==> config.mk <==
export PLATFORM = ihp-sg13g2
export DESIGN_NAME = rgb_value_sampler_flat
export DESIGN_NICKNAME = d
export VERILOG_FILES = /design/src/rtl/rgb_value_sampler_if.sv /design/src/rtl/rgb_value_sampler.sv /design/src/flat_wrapper.sv
export SDC_FILE = /design/constraint.sdc
export NUM_CORES = 1
export LEC_CHECK = 0
export ABC_AREA = 1
export BUFFER_PORTS_ARGS = -buffer_cell sg13g2_buf_2
export CAP_MARGIN = 20
export CELL_PAD_IN_SITES_DETAIL_PLACEMENT = 1
export CELL_PAD_IN_SITES_GLOBAL_PLACEMENT = 1
export CORE_AREA = 20 20 181 168
export DETAILED_ROUTE_END_ITERATION = 16
export DIE_AREA = 0 0 201 188
export PLACE_DENSITY_LB_ADDON = 0.1
export SKIP_LAST_GASP = 1
export SLEW_MARGIN = 20
export SYNTH_ARGS = -nofsm -noshare
export SYNTH_HDL_FRONTEND = slang
export SYNTH_SLANG_ARGS = --single-unit
==> constraint.sdc <==
create_clock -name clk25 -period 2.6 [get_ports clk25]
set_input_delay 0.39 -clock clk25 [delete_from_list [all_inputs] [get_ports clk25]]
set_output_delay 0.39 -clock clk25 [all_outputs]
set_load 0.01 [all_outputs]
==> src/rtl/rgb_value_sampler_if.sv <==
// Bundle between the VGA timing stage and the RGB value sampler: scan counters
// and pixel in, committed BCD digits and status out.
interface rgb_value_sampler_if;
    logic [9:0]  HCnt;
    logic [9:0]  VCnt;
    logic [15:0] frame_pixel;
    logic        freeze;
    logic [3:0]  r_hund;
    logic [3:0]  r_tens;
    logic [3:0]  r_unit;
    logic [3:0]  g_hund;
    logic [3:0]  g_tens;
    logic [3:0]  g_unit;
    logic [3:0]  b_hund;
    logic [3:0]  b_tens;
    logic [3:0]  b_unit;
    logic [23:0] rgb888;
    logic        update;
    logic        busy;

    modport master (
        output HCnt, VCnt, frame_pixel, freeze,
        input  r_hund, r_tens, r_unit, g_hund, g_tens, g_unit,
        input  b_hund, b_tens, b_unit, rgb888, update, busy
    );

    modport slave (
        input  HCnt, VCnt, frame_pixel, freeze,
        output r_hund, r_tens, r_unit, g_hund, g_tens, g_unit,
        output b_hund, b_tens, b_unit, rgb888, update, busy
    );
endinterface

==> src/rtl/rgb_value_sampler.sv <==
// Samples one RGB565 pixel per frame, expands to RGB888 and converts each channel to
// BCD with a shared double-dabble; commits in vblank. Optional SAMPLE_AVG_EN averages 4 pixels.
module rgb_value_sampler #(
    parameter logic [9:0] SAMPLE_H     = 10'd320,
    parameter logic [9:0] SAMPLE_V     = 10'd240,
    parameter logic [9:0] PIX_LAT      = 10'd1,
    parameter logic [9:0] VBLANK_START = 10'd480
) (
    input  logic                clk25,
    input  logic                rst_n,
    rgb_value_sampler_if.slave  bus
);
    localparam logic [9:0] TRIG_H = SAMPLE_H + PIX_LAT;

    typedef enum logic [1:0] {
        IDLE = 2'd0,
        CONV = 2'd1,
        PEND = 2'd2,
        CAPT = 2'd3
    } state_t;

    function automatic logic [23:0] expand565(input logic [15:0] p);
        return {p[15:11], p[15:13], p[10:5], p[10:9], p[4:0], p[4:2]};
    endfunction

    // Add 3 to every BCD nibble that is 5 or more, ahead of the shift.
    function automatic logic [11:0] dd_adjust(input logic [11:0] b);
        logic [11:0] r;
        r = b;
        for (int i = 0; i < 3; i++) begin
            if (r[i*4 +: 4] >= 4'd5) begin
                r[i*4 +: 4] = r[i*4 +: 4] + 4'd3;
            end else begin
                r[i*4 +: 4] = r[i*4 +: 4];
            end
        end
        return r;
    endfunction

    state_t      state_r;
    state_t      state_nx_s;
    logic        trig_s;
    logic        load_s;
    logic        step_s;
    logic        commit_s;
    logic [15:0] word_s;
    logic [15:0] pix_r;
    logic [23:0] pix_exp_s;
    logic [1:0]  ch_r;
    logic [2:0]  bit_r;
    logic [11:0] bcd_r;
    logic [7:0]  bin_r;
    logic [19:0] shifted_s;
    logic [7:0]  next_bin_s;
    logic [35:0] pend_r;
    logic [35:0] dig_r;
    logic [23:0] rgb_r;
    logic        update_r;
    logic        busy_r;

`ifdef SAMPLE_AVG_EN
    logic        cap_s;
    logic [1:0]  cap_cnt_r;
    logic [6:0]  sum_r_r;
    logic [7:0]  sum_g_r;
    logic [6:0]  sum_b_r;
    logic [6:0]  sr_full_s;
    logic [7:0]  sg_full_s;
    logic [6:0]  sb_full_s;

    assign sr_full_s = sum_r_r + {2'b00, bus.frame_pixel[15:11]};
    assign sg_full_s = sum_g_r + {2'b00, bus.frame_pixel[10:5]};
    assign sb_full_s = sum_b_r + {2'b00, bus.frame_pixel[4:0]};
    assign word_s    = {sr_full_s[6:2], sg_full_s[7:2], sb_full_s[6:2]};
`else
    assign word_s    = bus.frame_pixel;
`endif

    assign trig_s     = (bus.HCnt == TRIG_H) && (bus.VCnt == SAMPLE_V) && !bus.freeze;
    assign pix_exp_s  = expand565(pix_r);
    assign shifted_s  = {dd_adjust(bcd_r), bin_r} << 1;
    assign next_bin_s = (ch_r == 2'd0) ? pix_exp_s[15:8] :
                        (ch_r == 2'd1) ? pix_exp_s[7:0]  : 8'd0;

    // State register.
    always_ff @(posedge clk25 or negedge rst_n) begin
        if (!rst_n) begin
            state_r <= IDLE;
        end else begin
            state_r <= state_nx_s;
        end
    end

    // Next-state and datapath control strobes.
    always_comb begin
        state_nx_s = state_r;
        load_s     = 1'b0;
        step_s     = 1'b0;
        commit_s   = 1'b0;
`ifdef SAMPLE_AVG_EN
        cap_s      = 1'b0;
`endif
        case (state_r)
            IDLE: begin
                if (trig_s) begin
`ifdef SAMPLE_AVG_EN
                    cap_s      = 1'b1;
                    state_nx_s = CAPT;
`else
                    load_s     = 1'b1;
                    state_nx_s = CONV;
`endif
                end else begin
                    state_nx_s = IDLE;
                end
            end
            CAPT: begin
`ifdef SAMPLE_AVG_EN
                if (bus.freeze) begin
                    state_nx_s = IDLE;
                end else if (cap_cnt_r == 2'd3) begin
                    cap_s      = 1'b1;
                    load_s     = 1'b1;
                    state_nx_s = CONV;
                end else begin
                    cap_s      = 1'b1;
                    state_nx_s = CAPT;
                end
`else
                state_nx_s = IDLE;
`endif
            end
            CONV: begin
                step_s = 1'b1;
                if ((bit_r == 3'd7) && (ch_r == 2'd2)) begin
                    state_nx_s = PEND;
                end else begin
                    state_nx_s = CONV;
                end
            end
            PEND: begin
                if (bus.VCnt >= VBLANK_START) begin
                    commit_s   = 1'b1;
                    state_nx_s = IDLE;
                end else begin
                    state_nx_s = PEND;
                end
            end
            default: begin
                state_nx_s = IDLE;
            end
        endcase
    end

`ifdef SAMPLE_AVG_EN
    // Per-channel running sums; cleared whenever no capture is in progress.
    always_ff @(posedge clk25 or negedge rst_n) begin
        if (!rst_n) begin
            cap_cnt_r <= 2'd0;
            sum_r_r   <= 7'd0;
            sum_g_r   <= 8'd0;
            sum_b_r   <= 7'd0;
        end else if (cap_s && !load_s) begin
            cap_cnt_r <= cap_cnt_r + 2'd1;
            sum_r_r   <= sr_full_s;
            sum_g_r   <= sg_full_s;
            sum_b_r   <= sb_full_s;
        end else begin
            cap_cnt_r <= 2'd0;
            sum_r_r   <= 7'd0;
            sum_g_r   <= 8'd0;
            sum_b_r   <= 7'd0;
        end
    end
`endif

    // Shared double-dabble: one step per cycle, channels R, G, B in turn.
    always_ff @(posedge clk25 or negedge rst_n) begin
        if (!rst_n) begin
            pix_r  <= 16'd0;
            ch_r   <= 2'd0;
            bit_r  <= 3'd0;
            bcd_r  <= 12'd0;
            bin_r  <= 8'd0;
            pend_r <= 36'd0;
        end else if (load_s) begin
            pix_r  <= word_s;
            ch_r   <= 2'd0;
            bit_r  <= 3'd0;
            bcd_r  <= 12'd0;
            bin_r  <= {word_s[15:11], word_s[15:13]};
        end else if (step_s) begin
            if (bit_r == 3'd7) begin
                case (ch_r)
                    2'd0:    pend_r[35:24] <= shifted_s[19:8];
                    2'd1:    pend_r[23:12] <= shifted_s[19:8];
                    2'd2:    pend_r[11:0]  <= shifted_s[19:8];
                    default: pend_r        <= pend_r;
                endcase
                ch_r  <= ch_r + 2'd1;
                bit_r <= 3'd0;
                bcd_r <= 12'd0;
                bin_r <= next_bin_s;
            end else begin
                bit_r <= bit_r + 3'd1;
                bcd_r <= shifted_s[19:8];
                bin_r <= shifted_s[7:0];
            end
        end else begin
            pix_r <= pix_r;
        end
    end

    // Output registers: all digits and rgb888 change together on the commit cycle.
    always_ff @(posedge clk25 or negedge rst_n) begin
        if (!rst_n) begin
            dig_r    <= 36'd0;
            rgb_r    <= 24'd0;
            update_r <= 1'b0;
            busy_r   <= 1'b0;
        end else begin
            update_r <= commit_s;
            busy_r   <= (state_nx_s == CONV) || (state_nx_s == PEND);
            if (commit_s) begin
                dig_r <= pend_r;
                rgb_r <= pix_exp_s;
            end else begin
                dig_r <= dig_r;
            end
        end
    end

    assign bus.r_hund = dig_r[35:32];
    assign bus.r_tens = dig_r[31:28];
    assign bus.r_unit = dig_r[27:24];
    assign bus.g_hund = dig_r[23:20];
    assign bus.g_tens = dig_r[19:16];
    assign bus.g_unit = dig_r[15:12];
    assign bus.b_hund = dig_r[11:8];
    assign bus.b_tens = dig_r[7:4];
    assign bus.b_unit = dig_r[3:0];
    assign bus.rgb888 = rgb_r;
    assign bus.update = update_r;
    assign bus.busy   = busy_r;
endmodule

==> src/flat_wrapper.sv <==
// flat-port wrapper written by rule: the top's interface ports become plain ports
module rgb_value_sampler_flat 
#(
    parameter logic [9:0] SAMPLE_H     = 10'd320,
    parameter logic [9:0] SAMPLE_V     = 10'd240,
    parameter logic [9:0] PIX_LAT      = 10'd1,
    parameter logic [9:0] VBLANK_START = 10'd480
)
  (clk25, rst_n, bus_HCnt, bus_VCnt, bus_frame_pixel, bus_freeze, bus_r_hund, bus_r_tens, bus_r_unit, bus_g_hund, bus_g_tens, bus_g_unit, bus_b_hund, bus_b_tens, bus_b_unit, bus_rgb888, bus_update, bus_busy);
  rgb_value_sampler_if bus_i ();
  input  logic clk25;
  input  logic rst_n;
  input wire logic [$bits(bus_i.HCnt)-1:0] bus_HCnt;
  input wire logic [$bits(bus_i.VCnt)-1:0] bus_VCnt;
  input wire logic [$bits(bus_i.frame_pixel)-1:0] bus_frame_pixel;
  input wire logic [$bits(bus_i.freeze)-1:0] bus_freeze;
  output wire logic [$bits(bus_i.r_hund)-1:0] bus_r_hund;
  output wire logic [$bits(bus_i.r_tens)-1:0] bus_r_tens;
  output wire logic [$bits(bus_i.r_unit)-1:0] bus_r_unit;
  output wire logic [$bits(bus_i.g_hund)-1:0] bus_g_hund;
  output wire logic [$bits(bus_i.g_tens)-1:0] bus_g_tens;
  output wire logic [$bits(bus_i.g_unit)-1:0] bus_g_unit;
  output wire logic [$bits(bus_i.b_hund)-1:0] bus_b_hund;
  output wire logic [$bits(bus_i.b_tens)-1:0] bus_b_tens;
  output wire logic [$bits(bus_i.b_unit)-1:0] bus_b_unit;
  output wire logic [$bits(bus_i.rgb888)-1:0] bus_rgb888;
  output wire logic [$bits(bus_i.update)-1:0] bus_update;
  output wire logic [$bits(bus_i.busy)-1:0] bus_busy;
  assign bus_i.HCnt = bus_HCnt;
  assign bus_i.VCnt = bus_VCnt;
  assign bus_i.frame_pixel = bus_frame_pixel;
  assign bus_i.freeze = bus_freeze;
  assign bus_r_hund = bus_i.r_hund;
  assign bus_r_tens = bus_i.r_tens;
  assign bus_r_unit = bus_i.r_unit;
  assign bus_g_hund = bus_i.g_hund;
  assign bus_g_tens = bus_i.g_tens;
  assign bus_g_unit = bus_i.g_unit;
  assign bus_b_hund = bus_i.b_hund;
  assign bus_b_tens = bus_i.b_tens;
  assign bus_b_unit = bus_i.b_unit;
  assign bus_rgb888 = bus_i.rgb888;
  assign bus_update = bus_i.update;
  assign bus_busy = bus_i.busy;
  rgb_value_sampler #(.SAMPLE_H(SAMPLE_H), .SAMPLE_V(SAMPLE_V), .PIX_LAT(PIX_LAT), .VBLANK_START(VBLANK_START)) u_core (.clk25(clk25), .rst_n(rst_n), .bus(bus_i));
endmodule
* Word-level counts from Yosys, hierarchy flattened *
Cells that the tools add are included.

cells by class
  $add $sub $neg = 5
  $lt $le $gt $ge = 4
  equality and inequality tests = 10
  multiplexer cells = 26
  bitwise operators = 1
  reductions and logical operators = 13

operators by type and width
  operator                                                                 number
  8-bit 2-to-1 mux                                                         5
  12-bit 2-to-1 mux                                                        3
  4-bit by 3-bit >= comparator with 1-bit output (second input constant)   3
  3-bit 2-to-1 mux                                                         4
  4-bit AND reduction                                                      3
  10-bit by 8-bit equality test with 1-bit output (second input constant)  1
  10-bit by 9-bit equality test with 1-bit output (second input constant)  1
  10-bit by 9-bit >= comparator with 1-bit output (second input constant)  1
  2-bit 2-to-1 mux                                                         5
  4-bit by 2-bit adder with 4-bit output (second input constant)           2
  2-bit equality test (second input constant)                              4
  4-bit 2-to-1 mux                                                         2
  2-bit case mux with 4 select lines                                       1
  2-bit by 1-bit equality test with 1-bit output (second input constant)   3
  1-bit 2-to-1 mux                                                         6
  2-bit logical NOT                                                        2
  2-bit nonzero test                                                       2
  3-bit by 1-bit adder with 3-bit output (second input constant)           1
  3-bit by 2-bit adder with 3-bit output (second input constant)           1
  3-bit equality test (second input constant)                              1
  1-bit logical AND                                                        3
  2-bit by 1-bit adder with 2-bit output (second input constant)           1
  2-bit AND reduction                                                      1
  1-bit logical NOT                                                        1
  2 further kinds                                                          2

word-level totals
  register bits after elaboration = 141

* Longest topological paths before layout *
Gate-level depths: netlist (run 1).

  depth in word-level cells = 7
  mapped depth = 13
  gate-level depth less buffers = 10

* Least setup slack after synthesis (run 1) *
Ideal clock, no wire load.

  path kind = input to register
  start point = input bus_VCnt[6]
  end point = register u_core.pend_r[27]
  setup time = 119 ps
  arrival time = 1108 ps
  path slack = 1374 ps
  cell stages on the path = 12
  buffers on the path = 3
  cells stage by stage = nand2_2 > inv_2 > nand2_2 > nor2_2 > nor2b_2 > buf_8 > nor3_2 > buf_8 > nand2_2 > buf_8 > nand2_2 > nand2_2

between the ends
  longest elaborated chain between the ends = 7

RTL lines
  element                                          line                      text
  from (decl)                                      flat_wrapper.sv:14        input wire logic [$bits(bus_i.VCnt)-1:0] bus_VCnt;
  10-bit by 8-bit equality test with 1-bit output  rgb_value_sampler.sv:79   assign trig_s = (bus.HCnt == TRIG_H) && (bus.VCnt == SAMPLE_V) && !bus.freeze;
  1-bit logical AND (2 in a row)                   rgb_value_sampler.sv:79
  1-bit 2-to-1 mux                                 rgb_value_sampler.sv:105  if (trig_s) begin
  1-bit 2-to-1 mux                                 rgb_value_sampler.sv:103  case (state_r)
  1-bit NOT (no source line)                       -
  4-bit AND reduction (no source line)             -
  to (signal assigned)                             rgb_value_sampler.sv:195  2'd0: pend_r[35:24] <= shifted_s[19:8];
  to (signal assigned)                             rgb_value_sampler.sv:198  default: pend_r <= pend_r;
  to (decl)                                        rgb_value_sampler.sv:55   logic [35:0] pend_r;

Every way passes these cells.
A chain may end at the register's enable or synchronous reset.

* Worst setup path in the final report (run 1) *
  start point = register u_core.state_r[1]
  end point = register u_core.dig_r[9]

between the ends
  longest elaborated chain between the ends = 2

RTL lines
  element                 line                      text
  from (decl)             rgb_value_sampler.sv:40   state_t state_r;
  from (signal assigned)  rgb_value_sampler.sv:90   state_r <= state_nx_s;
  2-bit equality test     rgb_value_sampler.sv:103
  1-bit 2-to-1 mux        rgb_value_sampler.sv:103
  to (signal assigned)    rgb_value_sampler.sv:225  dig_r <= pend_r;
  to (signal assigned)    rgb_value_sampler.sv:228  dig_r <= dig_r;
  to (decl)               rgb_value_sampler.sv:56   logic [35:0] dig_r;

Every way passes these cells.

==> qor.yml, run 1 <==
start_util: 0.4832
cp_cell_sequence: "inv_1 > nor2_1 > nor2b_1 > buf_4 > buf_2 > buf_1 > nor2_1 > a21oi_1"
max_cap_viol_count: 0
ios: 101
synth_cell_type_count: 28
synthesis.area_sq_mm: 0.01116
end_kind: "flip-flop"
synth_area_leader_cell: "dfrbpq_1"
ys_ff_latch: 133
synthTopCellsByArea: "dfrbpq_1 58%, nand2_1 5.8%, nand2_2 5.0%"
worst_pin_slew_ns: 0.3906
vias: 4672
first_iter_violations: 227
slew_headroom: 0.8442
layout-drive-gt1-share: 0.2932
gr-total-overflow: 0
violations: "fanout limit"
post-route-min-period_ns: 1.484
p_leak_nw: 620.2
grt_pass1_vias: 5048
power.share.sequential: 0.503
ys_seq_area_frac: 0.5838
setup_violations: 0
ir_drop_uv: 15570
pwr-share-comb: 0.028
cts_tree: "built"
cts_buffers: 49
rsz0062_at_grt: "no"
drtAntennaViolNets: 0
clk_pin_slew_ns: 0.02
clk_latency_ns: 0.37
antenna_found_initial: 0
routed_wl_microns: 22810
p_int_mw: 4.635
portBuffers: 100
coreArea_sq_mm: 0.02310
syn2layout_area_growth_pct: 21.15
n_antenna_cell: 0
use_metal4: 0
vias_per_cell: 5.855
critical_path.startpoint_type: "flip-flop"
path_class: "reg -> reg"
track_usage: 0.08139
drv_slew: 0
avgSynthCellArea_sq_um: 17.86
cp.arrival_ns: 1.72
cp_slowest_cell: "nor2b_1"
setup_tns_ns: 0
hp-class: "in -> reg"
yosysWarnings: 1
fmax_mhz: 674.0
place_hpwl_microns: 17390
cp.required_ns: 2.84
num_tap_cells: 0
top_usage_layer: "Metal2"
clk_path_buf_depth: 3
status: "complete, but fails checks"
cts_setup_buffers: 0
finalCritPeriodShare: 0.5706
critPathMaxStageDelay_ns: 0.36
die_w_microns: 201
cts_root_buf: "buf_8"
clock_sinks: 133
swShare: 0.1546
synth_nets: 664
rows: 38
ys.flop_type: "dfrbpq_1"
post_cts_resized: 0
grt_pass1_wl_microns: 35220
cts.htree.levels: 5
fp.dieH_microns: 188
powerDensity_mw_per_mm2: 405.5
skew_ns: 0.007039
grt_max_degree: 17
synthCells: 625
drv_fanout: 1
drc: 0
hold_buffers: 0
synth_top_cell_area_share: 0.5838
p_sw_mw: 0.8478
dr.pass1.iters: 4
gr-usage-metal3: 0.1218
finalHoldViolations: 0
design.die.area_sq_mm: 0.03779
critPathMostFrequentCell: "nor2_1"
globalRoutemetal2Util: 0.2122
worst-path-max-fanout: 8
wl_per_cell_microns: 28.58
fin_nets: 834
p_clk_frac: 0.469
gp_congestion: 0.5560
p_total_mw: 5.483
[power by group through the flow]
stage               Combinational [mW]  Clock (mW)  Sequential [mW]
CTS                              0.157        2.60             2.76
global route                     0.170        2.70             2.76
floorplan                       0.0383           0             2.79
finish                           0.152        2.57             2.76
global placement                 0.152           0             2.78
detailed placement               0.156           0             2.78
[Yosys cell counts (5+ instances only)]
cell	instances
a21oi_1	30
buf_1	10
buf_2	11
buf_4	5
buf_8	11
dfrbpq_1	133
inv_1	51
inv_2	5
mux2_1	29
nand2_1	89
nand2_2	51
nand2b_1	7
nand3_1	44
nor2_1	48
nor2_2	17
nor2b_1	12
nor3_1	5
o21ai_1	47
xnor2_1	5
[cells in the final DEF, fill, tap and decap left out, drive strengths merged, types with 2 or more instances in the layout]
cell,synthesis,routed
nand2,140,140
nand2b,7,7
o21ai,47,47
xnor2,5,5
nor3,6,6
a21o,2,2
nor2,65,65
dfrbpq,133,133
a21oi,30,30
or2,2,2
inv,57,62
buf,37,205
nand4,4,4
mux2,29,29
nor2b,14,14
nand3,44,44
[critical path, delay by kind of cell (launching register included)]
kind	cells	cell delay (ns)
AOI/OAI and AO/OA	1	0.08
buffers and inverters	4	0.59
and+or+nand+nor	3	0.52
DFF	1	0.18
[logic make-up (layout without fill, tap and decap cells)]
| kind of cell | count (synthesis) | in the layout | synth area share |
|---|---|---|---|
| DFF | 133 | 133 | 0.5838 |
| buffers and inverters | 94 | 267 | 0.07430 |
| AOI/OAI and AO/OA | 80 | 80 | 0.06584 |
| and+or+nand+nor | 283 | 283 | 0.2211 |
| muxes | 29 | 29 | 0.04715 |
| xor gates and xnor gates | 6 | 6 | 0.007804 |
[path summary, 6_finish.rpt]
path                                    startpoint           endpoint  slack [ns]  cells past startpoint
min in group asynchronous                    rst_n   u_core.pend_r[9]        0.29                      1
worst min register to register   u_core.pend_r[34]  u_core.pend_r[34]        0.29                      2
worst max register to register   u_core.state_r[1]    u_core.dig_r[9]        1.12                      8
worst max-delay path             u_core.state_r[1]    u_core.dig_r[9]        1.12                      8
max in group asynchronous                    rst_n   u_core.dig_r[32]        1.57                      4
worst min-delay path            bus_frame_pixel[8]    u_core.pix_r[8]        0.19                      3
[per-layer routing]
layer / up-vias / wire, microns
Metal2: 2157 / 12830
Metal5: - / 0
Metal3: 63 / 9428
Metal4: 0 / 553
Metal1: 2452 / -
[area by class of cell]
cell class / count / area (sq um)
timing repair buffer: 156 / 1334
clock buffer: 49 / 1504
clock inverter: 5 / 27.22
multi-input combinational: 398 / 3816
sequential: 133 / 6516
inverter: 57 / 324.8
fill: 1478 / 9576
[stage by stage]
stage | cell area (sq um) | setup slack (ns) | util | hold WS [ns] | cells
detailed placement | 11990 | 0.7030 | 0.5191 | 0.2802 | 744
global route | 13520 | 0.9072 | 0.5854 | 0.1693 | 798
CTS | 13520 | 1.056 | 0.5854 | 0.1614 | 798
finish | 13520 | 1.116 | 0.5854 | 0.1942 | 798
floorplan | 11160 | 1.374 | - | 0.2657 | 625
global placement | 11990 | 0.8685 | 0.5191 | 0.2787 | 744
[flip-flops by register name, summed over array words and instances, names as in the netlist]
register,cells
u_core.dig_r,36
u_core.pix_r,16
u_core.state_r,2
u_core.bcd_r,12
u_core.bus.update,1
u_core.bus.rgb888,16
u_core.bus.busy,1
u_core.pend_r,36
u_core.bin_r,8
u_core.ch_r,2
u_core.bit_r,3
Note: power is estimated with default switching activity, not from simulation.
==> run 2, diff against run 1 <==
Settings changed: ABC_AREA 1 to 0, CORE_AREA 20 20 181 168 to 20 20 180 167, DIE_AREA 0 0 201 188 to 0 0 200 187.
Clock period 2.6 ns to 1.4 ns, I/O delays scaled along.
==> run 2 against run 1 <==
  * The run still ends with fanout limit unresolved
  * Global-route usage down 0.37 points
  * Sequential share of layout area increased by 1.2 points
  * Clock skew is 0.0024 ns lower
  * First-iteration DRC count fell by 15%
  * Power up 86%
  * Hold slack lost 0.16 ns
  * Die area down 1.0%
  * Core utilization fell by 1.1 points
  * Final cell count is 16% lower
  * Non-clock buffer count rose by 15
  * Clock power grew 85%
==> qor.yml, run 2 <==
vias: 4052  # was 4672
cts_root_buf: "buf_8"  # unchanged
start_util: 0.4644  # was 0.4832
cp.arrival_ns: 1.49  # was 1.72 ns
grt_pass1_vias: 4543  # was 5048
cp.required_ns: 1.63  # was 2.84 ns
synth_area_leader_cell: "dfrbpq_1"  # unchanged
powerDensity_mw_per_mm2: 772.6  # was 405.5 mW/mm^2
coreArea_sq_mm: 0.02296  # was 0.02310 sq mm
routed_wl_microns: 21310  # was 22810 microns
synth_top_cell_area_share: 0.6111  # was 0.5838
cts.htree.levels: 5  # unchanged
clk_path_buf_depth: 3  # unchanged
synthTopCellsByArea: "dfrbpq_1 61%, mux2_1 15%, o21ai_1 3.0%"  # was dfrbpq_1 58%, nand2_1 5.8%, nand2_2 5.0%
wl_per_cell_microns: 31.85  # was 28.58 microns
slew_headroom: 0.8603  # was 0.8442
max_cap_viol_count: 0  # unchanged
die_w_microns: 200  # was 201 microns
cts_tree: "built"  # unchanged
status: "complete, but fails checks"  # unchanged
synth_nets: 522  # was 664
layout-drive-gt1-share: 0.2676  # was 0.2932
path_class: "reg -> reg"  # unchanged
rows: 38  # unchanged
syn2layout_area_growth_pct: 23.72  # was 21.15%
grt_pass1_wl_microns: 32590  # was 35220 microns
critical_path.startpoint_type: "flip-flop"  # unchanged
fin_util: 0.5745  # was 0.5854
synthCells: 483  # was 625
synth_cell_type_count: 30  # was 28
ys_seq_area_frac: 0.6111  # was 0.5838
finalCritPeriodShare: 0.8987  # was 0.5706
setup_violations: 0  # unchanged
num_tap_cells: 0  # unchanged
gr-total-overflow: 0  # unchanged
place_hpwl_microns: 16150  # was 17390 microns
skew_ns: 0.004627  # was 0.007039 ns
final_cell_mix: "133 x dfrbpq_1, 116 x buf_2, 88 x mux2_1, 49 x buf_1, 36 x buf_8"  # was 133 x dfrbpq_1, 107 x buf_2, 89 x nand2_1, 56 x inv_1, 51 x nand2_2
track_usage: 0.07769  # was 0.08139
fp.dieH_microns: 187  # was 188 microns
yosysWarnings: 1  # unchanged
worst-path-max-fanout: 8  # unchanged
drv_fanout: 1  # unchanged
reg_top3: "u_core.dig_r (36), u_core.pend_r (36)"  # unchanged
post-route-min-period_ns: 1.258  # was 1.484 ns
vias_per_cell: 6.057  # was 5.855
violations: "fanout limit"  # unchanged
gp_congestion: 0.4748  # was 0.5560
portBuffers: 100  # unchanged
placed_cell_area_sq_mm: 0.01163  # was 0.01199 sq mm
cts_buffers: 49  # unchanged
setup_tns_ns: 0  # unchanged
synthesis.area_sq_mm: 0.01066  # was 0.01116 sq mm
hp-class: "in -> reg"  # unchanged
wl_metal4_microns: 110  # was 553 microns
ios: 101  # unchanged
p_leak_nw: 659.8  # was 620.2 nW
antenna_found_initial: 0  # unchanged
drtAntennaViolNets: 0  # unchanged
drv_slew: 0  # unchanged
dr_wl_metal3_microns: 9905  # was 9428 microns
drc: 0  # unchanged
ys.flop_type: "dfrbpq_1"  # unchanged
fin_area_sq_mm: 0.01319  # was 0.01352 sq mm
wl_metal2_microns: 11290  # was 12830 microns
worst_pin_slew_ns: 0.3504  # was 0.3906 ns
clk_latency_ns: 0.37  # about the same
dr.pass1.iters: 4  # unchanged
grt_max_degree: 17  # unchanged
hold_buffers: 0  # unchanged
n_antenna_cell: 0  # unchanged
post-synth-top-count-cell: "dfrbpq_1"  # unchanged
first_iter_violations: 193  # was 227
clk_pin_slew_ns: 0.02  # about the same
fin_nets: 705  # was 834
final_common_cell: "dfrbpq_1"  # unchanged
design.die.area_sq_mm: 0.03740  # was 0.03779 sq mm
p_total_mw: 10.19  # was 5.483 mW
fmax_mhz: 794.8  # was 674.0 MHz
clock_sinks: 133  # unchanged
ir_drop_uv: 8213  # was 15570 uV
rsz0062_at_grt: "no"  # unchanged
finalHoldViolations: 0  # unchanged
synth_common_cells: "133 x dfrbpq_1, 88 x mux2_1, 35 x o21ai_1"  # was 133 x dfrbpq_1, 89 x nand2_1, 51 x inv_1, 51 x nand2_2, 48 x nor2_1
ys_ff_latch: 133  # unchanged
end_kind: "flip-flop"  # unchanged
avgSynthCellArea_sq_um: 22.07  # was 17.86 sq um
-- run 2: cell families after synthesis --
kind of cell,count (synthesis),share of synthesized area
buffers and inverters,51,0.05531
AO/OA/AOI/OAI,66,0.05786
AND/OR/NAND/NOR,136,0.1122
XOR/XNOR,6,0.008169
flip-flops,133,0.6111
multiplexers,91,0.1554
-- run 2: power by group --
part	switching [mW]	internal, mW
clock network	1.37	3.39
registers	0.0243	5.22
logic	0.106	0.0805
total	1.50	8.69
-- run 2: path summary, 6_finish.rpt --
check / from / to / slack (ns) / cells after the start
max: u_core.state_r[0] / u_core.pend_r[9] / 0.14 / 5
min: bus_frame_pixel[4] / u_core.pix_r[4] / 0.03 / 2
max reg2reg: u_core.state_r[0] / u_core.pend_r[9] / 0.14 / 5
min reg2reg: u_core.pend_r[31] / u_core.pend_r[31] / 0.28 / 2
max in group asynchronous: rst_n / u_core.dig_r[17] / 0.77 / 3
min in group asynchronous: rst_n / u_core.bcd_r[3] / 0.21 / 2
-- run 2: metrics by stage --
stage	setup WS (ns)	std cells	hold slack, ns
finish	0.1418	669	0.03188
global route	0.03618	669	0.008867
CTS	0.1247	666	0.01288
detailed placement	0.005270	612	0.2759
global placement	0.01431	612	0.2721
floorplan	0.2480	483	0.2623
-- run 2: layer usage --
metal,global-route usage,part of all wire,up-vias
Metal1,-,-,2141
Metal2,0.1858,0.53,1892
Metal3,0.1310,0.46,19
Metal4,0,0.0052,0
Metal5,0,0,-
-- run 2: cell type report --
cell class / instances / area (sq um)
repair buffers: 171 / 1522
inverters: 12 / 65.32
flip-flops and latches: 133 / 6516
clock inverters: 5 / 27.22
clock buffers: 49 / 1504
multi-input cells: 299 / 3556
fillers: 1347 / 9769
-- run 2: critical path, cell delays in order (launching register included) --
cell      delay, ns
dfrbpq_1       0.23
nand2b_1       0.19
buf_1          0.20
nor2_1         0.19
nand3_1        0.20
o21ai_1        0.13
-- run 2: repair_timing --
item / in CTS / in global routing
endpoints found under the setup margin: 0 / 6
resized for setup: 0 / 1
setup buffers: 0 / 3
==> run 3, diff against run 2 <==
Settings changed: CORE_AREA 20 20 180 167 to 20 20 128 237, DIE_AREA 0 0 200 187 to 0 0 148 257.
==> run 3 against run 2 <==
  * The flow still finishes with violations (fanout limit)
  * Clock-buffer cell count unchanged
  * Sequential power about the same
  * Critical path depth rose by 1
  * Largest cell class unchanged
  * Highest routed layer unchanged
==> qor.yml, run 3 (synthesis gave the netlist of run 2 again) <==
dr.pass1.iters: 5  # was 4
powerDensity_mw_per_mm2: 763.4  # was 772.6 mW/mm^2
gr-usage-metal3: 0.1027  # was 0.1310
clk_pin_slew_ns: 0.03  # was 0.02 ns
post_cts_resized: 0  # unchanged
coreArea_sq_mm: 0.02276  # was 0.02296 sq mm
start_util: 0.4684  # was 0.4644
violations: "fanout limit"  # unchanged
fp.dieH_microns: 257  # was 187 microns
syn2layout_area_growth_pct: 25.14  # was 23.72%
top_usage_layer: "Metal2"  # unchanged
cp.required_ns: 1.63  # about the same
hold_buffers: 0  # unchanged
final_cell_mix: "133 x dfrbpq_1, 111 x buf_2, 88 x mux2_1, 59 x buf_1, 40 x buf_8"  # was 133 x dfrbpq_1, 116 x buf_2, 88 x mux2_1, 49 x buf_1, 36 x buf_8
layout-drive-gt1-share: 0.2647  # was 0.2676
post-route-min-period_ns: 1.256  # was 1.258 ns
fin_util: 0.5862  # was 0.5745
grt_pass1_vias: 4381  # was 4543
cts_tree: "built"  # unchanged
drc: 0  # unchanged
pwr-share-comb: 0.019  # was 0.018
track_usage: 0.07998  # was 0.07769
power.share.sequential: 0.515  # was 0.514
end_kind: "flip-flop"  # unchanged
multi_input_area_sq_mm: 0.003556  # unchanged
path_class: "reg -> reg"  # unchanged
gr-total-overflow: 0  # unchanged
ir_drop_uv: 7833  # was 8213 uV
worst-path-max-fanout: 8  # unchanged
worst_pin_slew_ns: 0.4126  # was 0.3504 ns
cts.htree.levels: 5  # unchanged
grt_pass1_wl_microns: 32810  # was 32590 microns
reg_top3: "u_core.dig_r (36), u_core.pend_r (36)"  # unchanged
rows: 56  # was 38
die_w_microns: 148  # was 200 microns
grt_max_degree: 17  # unchanged
place_hpwl_microns: 16950  # was 16150 microns
critical_path.startpoint_type: "flip-flop"  # unchanged
gp_congestion: 0.5589  # was 0.4748
p_sw_mw: 1.494  # was 1.502 mW
p_int_mw: 8.690  # was 8.688 mW
finalCritPeriodShare: 0.8968  # was 0.8987
portBuffers: 100  # unchanged
cts_buffers: 49  # unchanged
hp-class: "in -> reg"  # unchanged
num_tap_cells: 0  # unchanged
globalRoutemetal2Util: 0.2332  # was 0.1858
design.die.area_sq_mm: 0.03804  # was 0.03740 sq mm
p_clk_frac: 0.467  # about the same
cp.arrival_ns: 1.48  # was 1.49 ns
vias_per_cell: 6.107  # was 6.057
antenna_found_initial: 0  # unchanged
swShare: 0.1467  # was 0.1474
skew_ns: 0.01028  # was 0.004627 ns
clk_path_buf_depth: 3  # unchanged
drv_fanout: 1  # unchanged
max_cap_viol_count: 0  # unchanged
fin_nets: 716  # was 705
wl_per_cell_microns: 31.81  # was 31.85 microns
worst_slack_ns: 0.1445  # was 0.1418 ns
clk_latency_ns: 0.37  # about the same
ios: 101  # unchanged
rsz0062_at_grt: "no"  # unchanged
drtAntennaViolNets: 0  # unchanged
clock_sinks: 133  # unchanged
use_metal4: 0  # unchanged
routed_wl_microns: 21630  # was 21310 microns
drv_slew: 0  # unchanged
slew_headroom: 0.8355  # was 0.8603
seq_area_sq_mm: 0.006516  # unchanged
pre_cts_ws_ns: -0.1514  # was 0.005270 ns
setup_violations: 0  # unchanged
placed_cells: 623  # was 612
holdWs_ns: 0.03051  # was 0.03188 ns
cts_setup_buffers: 0  # unchanged
finalHoldViolations: 0  # unchanged
n_antenna_cell: 0  # unchanged
p_leak_nw: 638.8  # was 659.8 nW
fillers: 1343  # was 1347
final_common_cell: "dfrbpq_1"  # unchanged
vias: 4153  # was 4052
cts_root_buf: "buf_8"  # unchanged
stdcell_count: 680  # was 669
first_iter_violations: 163  # was 193
fmax_mhz: 796.5  # was 794.8 MHz
status: "complete, but fails checks"  # unchanged
## run 3: changes by cell type in the layout (fill, tap and decap cells not counted)
cell / before / now
buf_1: 49 / 59
buf_2: 116 / 111
buf_8: 36 / 40
buf_4: 3 / 5
## run 3: power by group through the flow
stage               clock network [mW]  logic [mW]  registers, mW
detailed placement                   0       0.190           5.28
floorplan                            0      0.0531           5.28
CTS                               4.81       0.192           5.24
finish                            4.76       0.189           5.24
global route                      5.02       0.207           5.24
global placement                     0       0.182           5.28
## run 3: stage by stage
step / cell area (sq um) / TNS [ns] / total power [mW]
floorplan: 10660 / 0 / 5.332
global placement: 11770 / -2.212 / 5.462
detailed placement: 11780 / -3.228 / 5.472
CTS: 13310 / 0 / 10.25
global route: 13340 / 0 / 10.47
finish: 13340 / 0 / 10.18
## run 3: critical path, stage by stage, from the launching register on
cell	delay (ns)
dfrbpq_1	0.23
nand3_1	0.11
buf_4	0.10
buf_1	0.14
nor2_1	0.16
nand3_1	0.23
o21ai_1	0.15
## run 3: path summary, 6_finish.rpt
path                                     from               endpoint  slack (ns)  cells after the start
setup / recovery              u_core.bit_r[0]       u_core.pend_r[9]        0.14                      6
hold / removal             bus_frame_pixel[6]        u_core.pix_r[6]        0.03                      2
setup reg to reg              u_core.bit_r[0]       u_core.pend_r[9]        0.14                      6
max in group asynchronous               rst_n       u_core.dig_r[13]        0.73                      4
min in group asynchronous               rst_n  u_core.bus.rgb888[20]        0.12                      1
hold reg to reg             u_core.pend_r[29]      u_core.pend_r[29]        0.28                      2
## run 3: layout make-up
type	count	share of cell area
timing repair buffer	182	0.1254
clock inverter	5	0.002040
inverter	12	0.004896
sequential	133	0.4884
multi-input combinational	299	0.2666
clock buffer	49	0.1127
## run 3: layer usage
metal,vias to the layer above,routed length (microns),part of all wire
Metal1,2177,-,-
Metal2,1938,13230,0.61
Metal3,38,8197,0.38
Metal4,0,200,0.0092
Metal5,-,0,0
